File: config.mk
export PLATFORM = ihp-sg13g2
export DESIGN_NAME = rfdp_fifo_ctrl
export DESIGN_NICKNAME = d
export VERILOG_FILES = /design/src/rtl/rfdp_fifo_ctrl.sv
export SDC_FILE = /design/constraint.sdc
export NUM_CORES = 1
export LEC_CHECK = 0
export BUFFER_PORTS_ARGS = -buffer_cell sg13g2_buf_2
export CORE_MARGIN = 17
export CORE_UTILIZATION = 44
export CTS_BUF_LIST = sg13g2_buf_8
export DETAILED_ROUTE_END_ITERATION = 10
export PLACE_DENSITY_LB_ADDON = 0.3
export SYNTH_ARGS = -nofsm -noshare
export SYNTH_HDL_FRONTEND = slang
export SYNTH_SLANG_ARGS = --single-unit
File: constraint.sdc
create_clock -name clk -period 3.6 [get_ports clk]
set_input_delay 0.36 -clock clk [delete_from_list [all_inputs] [get_ports clk]]
set_output_delay 0.36 -clock clk [all_outputs]
set_load 0.02 [all_outputs]
File: src/rtl/rfdp_fifo_ctrl.sv
// rfdp_fifo_ctrl: single-clock FIFO controller around one rfdp dual-port
// register-file macro used as a circular buffer. Port B of the macro is
// write-only and port A is read-only, with a registered address and an
// unregistered Q. The one-cycle read latency is hidden behind a 2-entry
// output buffer, so one word per cycle can flow in and out.
//
// Handshake semantics (both sides): a transfer happens at a rising edge
// exactly when valid and ready are both 1 during the preceding cycle. The
// producer holds data stable while valid is high and not yet accepted.
// s_ready depends only on internal state and on rst_n/flush, never on
// s_valid. m_valid depends only on internal state and rst_n, never on m_ready.
module rfdp_fifo_ctrl #(
   parameter int DEPTH = 512,
   parameter int WIDTH = 36,
   localparam int AW = $clog2(DEPTH),
   localparam int CW = $clog2(DEPTH + 3)
) (
   input  logic             clk,
   input  logic             rst_n,
   input  logic             flush,
   input  logic             s_valid,
   output logic             s_ready,
   input  logic [WIDTH-1:0] s_data,
   output logic             m_valid,
   input  logic             m_ready,
   output logic [WIDTH-1:0] m_data,
   output logic [CW-1:0]    count,
   output logic [AW-1:0]    ram_ab,
   output logic [WIDTH-1:0] ram_db,
   output logic             ram_cenb,
   output logic [AW-1:0]    ram_aa,
   output logic             ram_cena,
   input  logic [WIDTH-1:0] ram_qa
);

   localparam logic [AW-1:0] LAST_ADDR = AW'(DEPTH - 1);
   localparam logic [CW-1:0] RAM_FULL  = CW'(DEPTH);

   // Circular-buffer pointers into the macro.
   logic [AW-1:0]    wptr;
   logic [AW-1:0]    rptr;
   // Words written to the macro at earlier edges and not yet read out.
   // Because a word only becomes readable one edge after its write, the
   // read port never addresses the word being written in the same cycle.
   logic [CW-1:0]    ram_cnt;
   // A read was issued last cycle; ram_qa carries its data this cycle.
   logic             inflight;
   // Output buffer: obuf0 is the head presented on m_data.
   logic [WIDTH-1:0] obuf0;
   logic [WIDTH-1:0] obuf1;
   logic [1:0]       obuf_cnt;
   // Registered total occupancy (macro + in-flight + output buffer).
   logic [CW-1:0]    count_q;

   // Next-state values.
   logic [AW-1:0]    wptr_n;
   logic [AW-1:0]    rptr_n;
   logic [CW-1:0]    ram_cnt_n;
   logic             inflight_n;
   logic [WIDTH-1:0] obuf0_n;
   logic [WIDTH-1:0] obuf1_n;
   logic [1:0]       obuf_cnt_n;
   logic [CW-1:0]    count_n;

   // Handshake and read-issue decisions.
   logic             wr_fire;
   logic             pop;
   logic             issue;
   logic [2:0]       obuf_need;
   logic [2:0]       obuf_room;

   // Advance a pointer with wrap at the last macro word (DEPTH need not be
   // a power of two, so the wrap is explicit).
   function automatic logic [AW-1:0] bump(input logic [AW-1:0] p);
      return (p == LAST_ADDR) ? '0 : p + AW'(1);
   endfunction

   // Stream-side handshakes and the read-issue rule. A read may be issued
   // only if, after this cycle's pop, the output buffer plus the read
   // already in flight leaves a free slot for the new word.
   always_comb begin
      s_ready   = rst_n & ~flush & (ram_cnt < RAM_FULL);
      m_valid   = rst_n & (obuf_cnt != 2'd0);
      m_data    = obuf0;
      wr_fire   = s_valid & s_ready;
      pop       = m_valid & m_ready;
      obuf_need = 3'(obuf_cnt) + 3'(inflight);
      obuf_room = 3'd2 + 3'(pop);
      issue     = rst_n & ~flush & (ram_cnt != '0) & (obuf_need < obuf_room);
   end

   // Macro port drive: enables are active-low; address/data are parked at
   // zero whenever the port is idle so the macro inputs are quiet.
   always_comb begin
      ram_cenb = ~wr_fire;
      ram_ab   = wr_fire ? wptr : '0;
      ram_db   = wr_fire ? s_data : '0;
      ram_cena = ~issue;
      ram_aa   = issue ? rptr : '0;
      count    = rst_n ? count_q : '0;
   end

   // Next-state: pointer/count updates, output-buffer shift on pop, then
   // capture of the in-flight read data into the (post-shift) tail.
   always_comb begin
      wptr_n     = wptr;
      rptr_n     = rptr;
      ram_cnt_n  = ram_cnt;
      inflight_n = issue;
      obuf0_n    = obuf0;
      obuf1_n    = obuf1;
      obuf_cnt_n = obuf_cnt;

      if (wr_fire) begin
         wptr_n = bump(wptr);
      end
      if (issue) begin
         rptr_n = bump(rptr);
      end
      // Simultaneous write and issue leaves ram_cnt unchanged.
      ram_cnt_n = ram_cnt + CW'(wr_fire) - CW'(issue);

      if (pop) begin
         obuf0_n    = obuf1;
         obuf_cnt_n = obuf_cnt - 2'd1;
      end
      if (inflight) begin
         if (obuf_cnt_n == 2'd0) begin
            obuf0_n = ram_qa;
         end else begin
            obuf1_n = ram_qa;
         end
         obuf_cnt_n = obuf_cnt_n + 2'd1;
      end

      count_n = ram_cnt_n + CW'(inflight_n) + CW'(obuf_cnt_n);
   end

   // State register: reset clears everything, flush drops all contents
   // (including a read in flight) but leaves stale obuf data in place.
   always_ff @(posedge clk) begin
      if (!rst_n) begin
         wptr     <= '0;
         rptr     <= '0;
         ram_cnt  <= '0;
         inflight <= 1'b0;
         obuf0    <= '0;
         obuf1    <= '0;
         obuf_cnt <= 2'd0;
         count_q  <= '0;
      end else if (flush) begin
         wptr     <= '0;
         rptr     <= '0;
         ram_cnt  <= '0;
         inflight <= 1'b0;
         obuf_cnt <= 2'd0;
         count_q  <= '0;
      end else begin
         wptr     <= wptr_n;
         rptr     <= rptr_n;
         ram_cnt  <= ram_cnt_n;
         inflight <= inflight_n;
         obuf0    <= obuf0_n;
         obuf1    <= obuf1_n;
         obuf_cnt <= obuf_cnt_n;
         count_q  <= count_n;
      end
   end

endmodule

File: ihp-sg13g2_excerpts/config.mk
# Some lines of ihp-sg13g2/config.mk
# The design's config.mk overrides what is set with ?=.
export DONT_USE_CELLS += \
sg13g2_lgcp_1 \
sg13g2_sighold \
sg13g2_slgcp_1 \
sg13g2_dfrbp_2
export MIN_ROUTING_LAYER    ?= Metal2
export MAX_ROUTING_LAYER    ?= Metal5
File: ihp-sg13g2_excerpts/tech.lef
# Some lines of ihp-sg13g2/lef/sg13g2_tech.lef
LAYER Metal2
  TYPE ROUTING ;
  DIRECTION VERTICAL ;
  PITCH 0.48 ;
  WIDTH 0.20 ;
END Metal2
LAYER Metal3
  TYPE ROUTING ;
  DIRECTION HORIZONTAL ;
  PITCH 0.42 ;
  WIDTH 0.20 ;
END Metal3
LAYER Metal4
  TYPE ROUTING ;
  DIRECTION VERTICAL ;
  PITCH 0.48 ;
  WIDTH 0.20 ;
END Metal4
LAYER Metal5
  TYPE ROUTING ;
  DIRECTION HORIZONTAL ;
  PITCH 0.42 ;
  WIDTH 0.20 ;
END Metal5
# Some lines of ihp-sg13g2/lef/sg13g2_stdcell.lef
SITE CoreSite
  CLASS CORE ;
  SIZE 0.48 BY 3.78 ;
END CoreSite
File: ihp-sg13g2_excerpts/setRC.tcl
# Some lines of ihp-sg13g2/setRC.tcl
# Resistance in kohm and capacitance in pF, per um of wire. Final timing uses extracted values instead.
set_layer_rc -layer Metal2 -resistance 2.53519E-03 -capacitance 1.69121E-04
set_layer_rc -layer Metal3 -resistance 1.54329E-03 -capacitance 1.82832E-04
set_layer_rc -layer Metal4 -resistance 6.31424E-04 -capacitance 1.66454E-04
set_layer_rc -layer Metal5 -resistance 6.84051E-04 -capacitance 8.57431E-05
set_wire_rc -signal -resistance 2.07259E-03 -capacitance 1.73072E-04
set_wire_rc -clock -resistance 2.48603E-03 -capacitance 1.44812E-04
File: ihp-sg13g2_excerpts/cells.lib
/* Excerpt of the cell library that the flow read, with its values unchanged. It holds, for a
   selection of cell families, the type with the most total area after synthesis of run 1. Some
   cells of the worst setup path after layout of run 1 are included. Delay tables are given for some
   arcs of that path, cut to the rows and columns near its slews and loads. Of an arc's conditions,
   only those that set its delay on the path are kept. Other cells, attributes and tables are
   omitted. */
/* ihp-sg13g2/lib/sg13g2_stdcell_typ_1p20V_25C.lib */
library (sg13g2_stdcell_typ_1p20V_25C) {
  delay_model : table_lookup;
  capacitive_load_unit (1,pf);
  leakage_power_unit : "1pW";
  time_unit : "1ns";
  voltage_unit : "1V";
  input_threshold_pct_fall : 50;
  input_threshold_pct_rise : 50;
  nom_temperature : 25;
  nom_voltage : 1.2;
  output_threshold_pct_fall : 50;
  output_threshold_pct_rise : 50;
  slew_lower_threshold_pct_fall : 20;
  slew_lower_threshold_pct_rise : 20;
  slew_upper_threshold_pct_fall : 80;
  slew_upper_threshold_pct_rise : 80;
  operating_conditions (sg13g2_stdcell_typ_1p20V_25C) {
    process : 1;
    temperature : 25;
    voltage : 1.2;
  }
  lu_table_template (TIMING_DELAY_7x7ds1) {
    variable_1 : input_net_transition;
    variable_2 : total_output_net_capacitance;
  }
  cell (sg13g2_a22oi_1) {
    area : 10.8486;
    pin (Y) {
      direction : "output";
      function : "!((A1*A2)+(B1*B2))";
      max_capacitance : 0.3;
      timing () {
        related_pin : "A2";
        timing_sense : negative_unate;
        timing_type : combinational;
        when : "(A1 * B1)";
        cell_fall (TIMING_DELAY_7x7ds1) {
          index_1 ("0.3294, 0.6408");
          index_2 ("0.001, 0.0234");
          values ( \
            "0.128457, 0.267354", \
            "0.169431, 0.35269" \
          );
        }
      }
    }
    pin (A1) {
      direction : "input";
      capacitance : 0.00310361;
    }
    pin (A2) {
      direction : "input";
      capacitance : 0.00309569;
    }
    pin (B1) {
      direction : "input";
      capacitance : 0.00303787;
    }
    pin (B2) {
      direction : "input";
      capacitance : 0.00301539;
    }
  }
  cell (sg13g2_and2_1) {
    area : 9.072;
    cell_leakage_power : 137.61;
    pin (X) {
      direction : "output";
      function : "(A*B)";
      max_capacitance : 0.3;
    }
    pin (A) {
      direction : "input";
      capacitance : 0.00254256;
    }
    pin (B) {
      direction : "input";
      capacitance : 0.00253612;
    }
  }
  cell (sg13g2_dfrbpq_1) {
    area : 48.9888;
    cell_leakage_power : 510.516;
    pin (Q) {
      direction : "output";
      function : "IQ";
      max_capacitance : 0.3;
      timing () {
        related_pin : "CLK";
        timing_sense : non_unate;
        timing_type : rising_edge;
        cell_fall (TIMING_DELAY_7x7ds1) {
          index_1 ("0.0186, 0.0966, 0.174");
          index_2 ("0.0234, 0.039");
          values ( \
            "0.209118, 0.243731", \
            "0.246853, 0.281603", \
            "0.272107, 0.306819" \
          );
        }
      }
    }
    pin (CLK) {
      direction : "input";
      capacitance : 0.00276968;
    }
    pin (D) {
      direction : "input";
      capacitance : 0.00141962;
    }
    pin (RESET_B) {
      direction : "input";
      capacitance : 0.00508666;
    }
    ff (IQ,IQN) {
      clear : "RESET_B'";
      clocked_on : "CLK";
      next_state : "D";
    }
  }
  cell (sg13g2_mux2_1) {
    area : 18.144;
    cell_leakage_power : 246.339;
    pin (X) {
      direction : "output";
      function : "(!S*A0)+(S*A1)";
      max_capacitance : 0.3;
    }
    pin (A0) {
      direction : "input";
      capacitance : 0.00278055;
    }
    pin (A1) {
      direction : "input";
      capacitance : 0.00288461;
    }
    pin (S) {
      direction : "input";
      capacitance : 0.00505031;
    }
  }
  cell (sg13g2_nor2b_1) {
    area : 9.072;
    pin (Y) {
      direction : "output";
      function : "!(A+!B_N)";
      max_capacitance : 0.3;
      timing () {
        related_pin : "A";
        timing_sense : negative_unate;
        timing_type : combinational;
        cell_rise (TIMING_DELAY_7x7ds1) {
          index_1 ("0.0186, 0.0966");
          index_2 ("0.001, 0.0234");
          values ( \
            "0.035322, 0.168088", \
            "0.0582541, 0.20336" \
          );
        }
      }
    }
    pin (A) {
      direction : "input";
      capacitance : 0.00292348;
    }
    pin (B_N) {
      direction : "input";
      capacitance : 0.00226593;
    }
  }
  cell (sg13g2_o21ai_1) {
    area : 9.072;
    cell_leakage_power : 126.64;
    pin (Y) {
      direction : "output";
      function : "!((A1+A2)*B1)";
      max_capacitance : 0.3;
    }
    pin (A1) {
      direction : "input";
      capacitance : 0.00337155;
    }
    pin (A2) {
      direction : "input";
      capacitance : 0.0033406;
    }
    pin (B1) {
      direction : "input";
      capacitance : 0.00320963;
    }
  }
  cell (sg13g2_xnor2_1) {
    area : 14.5152;
    pin (Y) {
      direction : "output";
      function : "!(A^B)";
      max_capacitance : 0.3;
      timing () {
        related_pin : "B";
        timing_sense : non_unate;
        timing_type : combinational;
        cell_rise (TIMING_DELAY_7x7ds1) {
          index_1 ("0.0966, 0.174, 0.3294");
          index_2 ("0.0234, 0.039");
          values ( \
            "0.216223, 0.306536", \
            "0.250497, 0.341779", \
            "0.310498, 0.410206" \
          );
        }
      }
    }
    pin (A) {
      direction : "input";
      capacitance : 0.00562179;
    }
    pin (B) {
      direction : "input";
      capacitance : 0.00508831;
    }
  }
}
-- The excerpt's cells in the synthesized netlist of run 1
- instances and area (library cell ; count ; area (µm²)):
    dfrbpq_1 ; 113 ; 5535.7
    and2_1 ; 103 ; 934.4
    mux2_1 ; 43 ; 780.2
    o21ai_1 ; 82 ; 743.9
    xnor2_1 ; 25 ; 362.9
    nor2b_1 ; 4 ; 36.3
    a22oi_1 ; 3 ; 32.5
    types not in the excerpt (28) ; 289 ; 2752.4
    all cells ; 662 ; 11178.4

-- Cell delays on the worst setup path of the routed design of run 1
With extracted wires. A load is pins plus wire; the timer also models wire resistance, so a delay can differ from the table's value at that load.
- kind: reg-to-reg
- clock arrival at the launching flip-flop: 0.2928 ns
- arc by arc (library cell ; arc ; edge in and out ; input wire delay (ns) ; input transition (ns) ; fanout ; load (pF) ; arc delay (ns)):
    dfrbpq_1 ; CLK -> Q ; rise -> fall ; 0.0000 ; 0.0217 ; 5 ; 0.0281 ; 0.2206
    nor2b_1 ; A -> Y ; fall -> rise ; 0.0007 ; 0.0918 ; 5 ; 0.0190 ; 0.1726
    nand4_1 ; D -> Y ; rise -> fall ; 0.0002 ; 0.1760 ; 4 ; 0.0183 ; 0.2712
    nor4_2 ; C -> Y ; fall -> rise ; 0.0001 ; 0.2359 ; 8 ; 0.0421 ; 0.4058
    a22oi_1 ; A2 -> Y ; rise -> fall ; 0.0004 ; 0.4078 ; 1 ; 0.0086 ; 0.1894
    xnor2_1 ; B -> Y ; fall -> rise ; 0.0001 ; 0.1194 ; 5 ; 0.0262 ; 0.2421
    nand4_1 ; C -> Y ; rise -> fall ; 0.0004 ; 0.2403 ; 2 ; 0.0113 ; 0.2255
    nor4_2 ; C -> Y ; fall -> rise ; 0.0001 ; 0.1687 ; 1 ; 0.0065 ; 0.1640
    mux2_1 ; S -> X ; rise -> fall ; 0.0001 ; 0.1282 ; 1 ; 0.0018 ; 0.1830
- data arrival time: 2.3691 ns
- required time: 3.7761 ns
- slack: 1.4070 ns

==> impl_results.md, run 1 <==
* Vias in the first global route at 5603
* # setup viols final at 0
* Full die area at 37400 sq um
* Tot GR Track Use at 0.0807
* Overflow after GRT at 0
* Metal4 wire len at ~360 um
* First-pass GRT wire length at ~35 mm
* Crit-path cells: nor2b_1, nand4_1, nor4_2, a22oi_1, xnor2_1, nand4_1, nor4_2, mux2_1
* Failing checks: fanout limit
* FF-to-FF setup slack at 1.41 ns
* Syn Area/Cell at roughly 17 sq um
* Antenna Nets Post-Route at 0
* Placer Congestion at 0.639
* Cells after Synth at 662
* Top FF cell, synth: dfrbpq_1
* Critical path capture point type: register
* DR pass1 iterations at 4
* Yosys top cell area share at 0.495
* Total leakage power at approximately 700 nW
* Synth warnings at 1
* Post-synth top cells: dfrbpq_1 (113), and2_1 (103), o21ai_1 (82)
* Via count at 5237
* Final critical-path share of the clock period at 0.609
* Antenna cells at 0
* Peak supply drop at about 2.5 mV
* Worst Hold Class: in -> reg
* Slew @ Worst Pin at 0.408 ns
* Total CTS buffers at 49
* Worst skew pair latency at about 0.3 ns
* Initial antenna violation count at 0
* CTS Hold Bufs at 0
* Metal2 WL at around 12 mm
* Total Power at 0.00337 W
* Worst-path clk slew at approximately 0.02 ns
* Row count at 41
* Post-layout minimum cycle time at roughly 2.2 ns
* Max Slew Vio Count at 0
* Clk_skew at between 0.006 and 0.007 ns
* Max FO, Critical Path at 8
* Max frequency at 456 MHz
* Maximum buffer depth of the clock tree at 3
* Slowest stage delay, CP at just over 0.4 ns
* Setup Fix Bufs, Post-CTS at 0
* Max-fanout violation count at 1
* Crit Path Class: reg -> reg
* WP data arrival at 2.37 ns
* Top sig layer: Metal4
* Slew margin rel. at 0.837
* Most common cell in the netlist: dfrbpq_1
* Htree depth at 5
* Clock root buffer: buf_8
* Final Net Count at ~1100
* Initial DRC Count at between 200 and 300
* Drt drc at 0
* RR Startpoint: ram_cnt[9]$_SDFF_PP0_
* Die height at roughly 190 um
* I/O pins at between 150 and 200
* Flops & latches, synth at 113
* Tap cell count at 0
* Data required, critical path at 3.78 ns
* Die width at approximately 190 um
* Largest net degree at the start of global routing at 17
* Hold path start: ram_qa[19]
* CP startpoint: ram_cnt[9]$_SDFF_PP0_
* Status: finished, violations left
* Post-Route WL at 22.5 mm
* RSZ-0062 raised after global routing: no
* Hpwl dp at 17.8 mm
* DR WL/cell at 22.0 um
* Core Area at 24600 sq um
* Number of gates resized after CTS at 0
* TritonCTS clock tree: built
* Max_cap viols at 0
* Register area share after synthesis at 0.495
* Leading area contributor after synthesis: dfrbpq_1
* Post-layout util at 0.603
* Initial Util at 0.454
* P per Cell Area at 227 nW/um^2
* CP max-delay cell: nor4_2
* Cell Area, Synth at around 11000 sq um
* Routed length on Metal3 at around 10 mm
* Mean number of vias per cell at between 5 and 6
* Setup_tns at 0 ns
* Crit start category: register
* Final Hold Vio Count at 0
* P&R area growth vs syn at 32.8%
* Clock sinks at 113
* Dominant cells by area after synthesis: dfrbpq_1 (50%), and2_1 (8.4%), mux2_1 (7.0%)
* Unique masters post-synth at 35
* PortBufs at 180
* Share of cells above drive strength 1 at 0.231
-- kinds of logic after synthesis --
family,count (synthesis),synth area share
AOI/OAI and AO/OA,139,0.116
buffers and inverters,71,0.0503
and+or+nand+nor,260,0.223
other,1,0.000649
DFF,113,0.495
xor gates and xnor gates,35,0.0454
muxes,43,0.0698
-- power breakdown --
part	switching [W]	internal [W]	total, W
clock	0.000458	0.00101	0.00146
combinational	0.000108	0.0000681	0.000176
sequential	0.00000708	0.00173	0.00173
total	0.000573	0.00280	0.00337
-- worst paths after layout --
path	endpoint	depth (start not counted)
worst min register to register	rptr[8]$_SDFFE_PP0P_	2
worst min-delay path	m_data[19]$_SDFFE_PN0N_	3
worst max-delay path	count_q[9]$_SDFF_PP0_	8
worst max register to register	count_q[9]$_SDFF_PP0_	8
-- metrics by stage --
stage	instance area, sq um	worst slack, ns	instances	hold WS, ns
finish	14800	1.41	1024	0.311
global route	14800	1.19	1024	0.290
CTS	14800	1.44	1024	0.292
detailed placement	13600	1.21	960	0.325
global placement	13600	1.31	960	0.322
floorplan	12000	1.55	774	0.307
-- critical path, delay by kind of cell (launching register included) --
family	cells	cell delay, ns
xor gates and xnor gates	1	0.24
AOI/OAI and AO/OA	1	0.19
and+or+nand+nor	5	1.24
DFF	1	0.22
muxes	1	0.18
-- registers in the layout (all words and copies together), names as in the netlist --
signal,count
obuf1,36
inflight,1
obuf_cnt,2
count_q,10
wptr,9
m_data,36
ram_cnt,10
rptr,9
-- cells in the final DEF, fill, tap and decap left out, types with 3 or more instances in the layout --
cell	count
nand3_1	7
a21o_1	4
or2_1	6
nor3_1	8
and3_1	3
dfrbpq_1	113
nand3b_1	39
a21oi_1	47
nor2b_1	4
buf_1	64
o21ai_1	82
buf_8	49
nor2_1	48
buf_2	182
and4_1	4
inv_1	25
xnor2_1	25
mux2_1	43
a22oi_1	3
nand4_1	6
xor2_1	10
and2_1	103
nand2_1	18
or3_1	5
tiehi	113
-- metal layers --
| metal | global-route usage | vias to the layer above |
|---|---|---|
| Metal1 | - | 2931 |
| Metal2 | 0.194 | 2235 |
| Metal3 | 0.134 | 71 |
| Metal4 | 0.000951 | 0 |
| Metal5 | 0 | - |
-- area by class of cell --
cell class | instances | area [sq um]
flip-flops and latches | 113 | 5540
repair buffers | 246 | 2120
fillers | 1310 | 9780
clock inverters | 15 | 81.6
tie cells | 113 | 820
clock buffers | 49 | 1160
inverters | 11 | 61.7
multi-input cells | 477 | 5070
No activity file was read; power rests on OpenSTA's default activity.
==> inputs of run 2 (changes only) <==
- clock period: 3.6 -> 2 ns (I/O delays scaled with it)
==> run 2 against run 1 <==
Compared with the run above:
- the run still ends with fanout limit unresolved
- critical path depth is the same
- via count grew 1.5%
- total power grew 80%
- sequential share of layout area shrank 0.37 points
- final cell count grew 1.6%
- sequential power grew 80%
- register-to-register slack lost 1.3 ns
- clock power grew 79%
- critical endpoint is now ram_aa[0]
- highest routed layer unchanged
==> impl_results.md, run 2 (synthesized netlist as in run 1, its figures left out) <==
* Status: finished, violations left
* Failing checks: fanout limit
* Overflow after GRT at 0
* Clock root buffer: buf_8
* Total Power at about 0.0061 W
* WP data arrival at between 1.5 and 2 ns
* Drt drc at 0
* Final Net Count at 1104
* Clk_skew at between 0.01 and 0.015 ns
* Max Slew Vio Count at 0
* PortBufs at 180
* Initial Util at 0.454
* Maximum buffer depth of the clock tree at 3
* Post-layout minimum cycle time at 1.85 ns
* # setup viols final at 0
* Antenna cells at 0
* Core Area at 24600 sq um
* Post-Route WL at 23.0 mm
* Reg area at approximately 5500 sq um
* Max_cap viols at 0
* Peak supply drop at approximately 15 mV
* FF-to-FF setup slack at 0.15 ns
* Critical path capture point type: output port
* P per Cell Area at 405 nW/um^2
* Mean number of vias per cell at 5.11
* Antenna Nets Post-Route at 0
* Vias in the first global route at between 5000 and 6000
* Final setup margin at 0.147 ns
* Worst Hold Class: in -> reg
* Die height at 193 um
* Most frequent cells in the layout: buf_2 (186), dfrbpq_1 (113), tiehi (113)
* Full die area at 37400 sq um
* Most common cell after layout, fill and taps aside: buf_2
* Crit start category: register
* P&R area growth vs syn at 34.1%
* Largest net degree at the start of global routing at 17
* Crit Path Class: reg -> out
* Max frequency at 540 MHz
* Data required, critical path at 1.80 ns
* Max FO, Critical Path at 8
* Placer Congestion at 0.639
* Setup_tns at 0 ns
* First-pass GRT wire length at 36.3 mm
* Worst-path clk slew at 0.02 ns
* Final critical-path share of the clock period at 0.927
* Row count at 41
* Hpwl dp at ~18 mm
* Final Hold Vio Count at 0
* Slew @ Worst Pin at 0.306 ns
* Tap cell count at 0
* TritonCTS clock tree: built
* Htree depth at 5
* Multi-input gate area in the final layout at 5070 sq um
* Worst skew pair latency at 0.30 ns
* Clock sinks at 113
* CTS Hold Bufs at 0
* DR pass1 iterations at 4
* DR WL/cell at about 22 um
* Slew margin rel. at 0.878
* Tot GR Track Use at 0.0832
* Via count at 5317
* Total CTS buffers at slightly below 50
* Initial DRC Count at 286
* I/O pins at between 150 and 200
* # fillers at between 1000 and 1500
* Initial antenna violation count at 0
* Max-fanout violation count at 1
* Share of cells above drive strength 1 at 0.235
* Total leakage power at slightly below 700 nW
* Die width at 193 um
* Post-Place Worst Slack at between 0.1 and 0.15 ns
## run 2: worst max-delay path: stages (launching register included)
cell and delay [ns]:
dfrbpq_1 0.22, nor2b_1 0.11, o21ai_1 0.17, and3_2 0.21, buf_2 0.12, buf_2 0.12
buf_1 0.14, and2_1 0.14, buf_2 0.11
## run 2: through the flow
stage | hold slack [ns] | cell area [sq um] | util | std cells
global route | 0.117 | 15000 | 0.609 | 1040
finish | 0.142 | 15000 | 0.609 | 1040
detailed placement | 0.322 | 13700 | 0.557 | 972
global placement | 0.321 | 13700 | 0.557 | 972
floorplan | 0.307 | 12000 | - | 774
CTS | 0.122 | 15000 | 0.607 | 1036
## run 2: worst paths after layout
path / cells after the start / startpoint / to
worst max-delay path: 8 / obuf_cnt[0]$_SDFF_PP0_ / ram_aa[0]
worst min-delay path: 3 / ram_qa[34] / m_data[34]$_SDFFE_PN0N_
worst max register to register: 9 / ram_cnt[5]$_SDFF_PP0_ / count_q[9]$_SDFF_PP0_
worst min register to register: 2 / m_data[5]$_SDFFE_PN0N_ / m_data[5]$_SDFFE_PN0N_
## run 2: metal layers
metal | routed length (um) | part of all wire | GRT usage | vias to the layer above
Metal1 | - | - | - | 2961
Metal2 | 11800 | 0.51 | 0.197 | 2277
Metal3 | 10700 | 0.46 | 0.141 | 79
Metal4 | 495 | 0.022 | 0 | 0
Metal5 | 0 | 0 | 0 | -
## run 2: power by group
group	internal (W)	switching [W]
logic	0.000127	0.000198
clock network	0.00181	0.000815
registers	0.00311	0.0000130
total	0.00504	0.00103
## run 2: timing repair
| action | in CTS | in global routing |
|---|---|---|
| pin swaps | 0 | 3 |
| gates resized for setup | 2 | 5 |
| setup buffers | 0 | 4 |
| setup endpoints to repair | 9 | 17 |
## run 2: final cells by class
type	count	share of cell area
flip-flops and latches	113	0.369
inverters	11	0.00412
clock inverters	15	0.00545
multi-input cells	477	0.338
tie cells	113	0.0547
repair buffers	262	0.151
clock buffers	49	0.0771
==> inputs of run 3 (changes only) <==
- CORE_UTILIZATION: 44 -> 40
==> run 3 against run 2 <==
Compared with the run above:
- the run still ends with fanout limit unresolved
- non-clock buffer count fell by 6
- cell area fell by 0.42%
- sequential share of layout area rose by 0.16 points
- critical endpoint is now count_q[9]$_SDFF_PP0_
- total power barely moved
- die area rose by 8.2%
- worst hold slack got worse by 0.0025 ns
- clock power barely moved
- largest cell class unchanged
==> impl_results.md, run 3 (synthesized netlist as in run 1, its figures left out) <==
* Largest delay share family, worst path: simple AND/OR/NAND/NOR gates
* Critical path's most frequent cell: mux2_1
* Final Net Count at 1098
* Via count at ~5300
* Vias in the first global route at 5798
* Final Hold Vio Count at 0
* Clock root buffer: buf_8
* Final setup margin at 0.124 ns
* NetSw at 0.00103 W
* Post-Route WL at 23.3 mm
* Maximum buffer depth of the clock tree at 3
* Final critical-path share of the clock period at 0.938
* Htree depth at 5
* Total Power at 0.00607 W
* Critical path capture point type: register
* I/O pins at between 150 and 200
* Max frequency at 533 MHz
* PortBufs at 180
* Failing checks: fanout limit
* Data required, critical path at 2.17 ns
* Reg area at 5540 sq um
* Max-fanout violation count at 1
* Setup_tns at 0 ns
* DR pass1 iterations at 4
* Mean number of vias per cell at 5.13
* Overflow after GRT at 0
* Part of the power in registers at 0.514
* TritonCTS clock tree: built
* Combinational power share at 0.053
* Multi-input gate area in the final layout at 5070 sq um
* Worst skew pair latency at 0.31 ns
* # fillers at between 1500 and 2000
* Largest net degree at the start of global routing at 17
* Max Slew Vio Count at 0
* Clk_skew at 0.0154 ns
* P&R area growth vs syn at 33.5%
* Slowest stage delay, CP at between 0.2 and 0.3 ns
* Post-Place Worst Slack at about 0.12 ns
* Final Non-Filler Cells at ~1000
* Most frequent cells in the layout: buf_2 (184), dfrbpq_1 (113), tiehi (113)
* Number of gates resized after CTS at 0
* Initial Util at 0.413
* Post-layout util at 0.551
* Die height at 201 um
* Peak supply drop at 10.6 mV
* Status: finished, violations left
* Placed cells at 970
* Max_cap viols at 0
* Switching share of power at 0.169
* Post-layout minimum cycle time at 1.88 ns
* Critical path buffer and inverter count at 1
* Hpwl dp at around 19 mm
* Antenna Nets Post-Route at 0
* Crit Path Class: reg -> reg
* Slew @ Worst Pin at roughly 0.25 ns
* WP data arrival at 2.05 ns
* DR WL/cell at 22.6 um
* Total CTS buffers at 49
* First-pass GRT wire length at 36.5 mm
* CP max-delay cell: or4_1
* P per Cell Area at 407 nW/um^2
* Initial antenna violation count at 0
* Internal power at 0.00504 W
* Core Area at 27100 sq um
* Placer Congestion at 0.631
* Full die area at 40500 sq um
* Antenna cells at 0
* Tot GR Track Use at 0.0789
* Max FO, Critical Path at 6
* Die width at slightly above 200 um
* Slew margin rel. at 0.900
* Initial DRC Count at 220
* Drt drc at 0
* Total leakage power at ~840 nW
* Crit-path cells: or4_1, nand3b_1, and3_1, inv_2, mux2_1, xnor2_1, nand4_1, nor4_2, mux2_1
* CTS Hold Bufs at 0
* Most common cell after layout, fill and taps aside: buf_2
* # setup viols final at 0
* Clock sinks at 113
* Clk pwr share at 0.433
* Share of cells above drive strength 1 at 0.232
* Worst-path clk slew at 0.02 ns
* Tap cell count at 0
* Row count at 43
* RSZ-0062 raised after global routing: no
* Crit start category: register
* Setup Fix Bufs, Post-CTS at 0
* Worst Hold Class: in -> reg
-- run 3: cell count changes in the layout (fill, tap and decap cells not counted), sizes merged --
cell / before / now
buf: 311 / 305
-- run 3: metal layers --
layer / wire length, um / vias up / part of all wire / global-route usage
Metal2: 11400 / 2288 / 0.49 / 0.182
Metal1: - / 2949 / - / -
Metal4: 511 / 0 / 0.022 / 0.000442
Metal5: 0 / - / 0 / 0
Metal3: 11400 / 65 / 0.49 / 0.137
-- run 3: worst register-to-register path: stages, from the launching register on --
cell      delay, ns
dfrbpq_1       0.21
or4_1          0.27
nand3b_1       0.18
and3_1         0.14
inv_2          0.07
mux2_1         0.18
xnor2_1        0.15
nand4_1        0.19
nor4_2         0.17
mux2_1         0.19
-- run 3: final cells by class --
class	count	share of cell area
clock inverters	15	0.00547
flip-flops and latches	113	0.371
clock buffers	49	0.0774
repair buffers	256	0.147
inverters	11	0.00413
tie cells	113	0.0549
multi-input cells	477	0.340
-- run 3: path summary, 6_finish.rpt --
check        depth (start not counted)  slack (ns)                       to               startpoint
max                                  9        0.12    count_q[9]$_SDFF_PP0_    ram_cnt[4]$_SDFF_PP0_
min                                  3        0.14  m_data[32]$_SDFFE_PN0N_               ram_qa[32]
max reg2reg                          9        0.12    count_q[9]$_SDFF_PP0_    ram_cnt[4]$_SDFF_PP0_
min reg2reg                          2        0.33  m_data[21]$_SDFFE_PN0N_  m_data[21]$_SDFFE_PN0N_
-- run 3: power groups by stage --
stage,registers (W),logic [W],clock network [W]
floorplan,0.00315,0.000179,0
global placement,0.00314,0.000318,0
detailed placement,0.00314,0.000320,0
CTS,0.00312,0.000321,0.00267
global route,0.00312,0.000358,0.00279
finish,0.00312,0.000320,0.00263
-- run 3: metrics by stage --
| step | instance area (sq um) | hold slack (ns) |
|---|---|---|
| after floorplan | 12000 | 0.307 |
| after global placement | 13700 | 0.320 |
| after detailed placement | 13700 | 0.320 |
| after CTS | 14900 | 0.124 |
| after global routing | 14900 | 0.120 |
| final | 14900 | 0.139 |
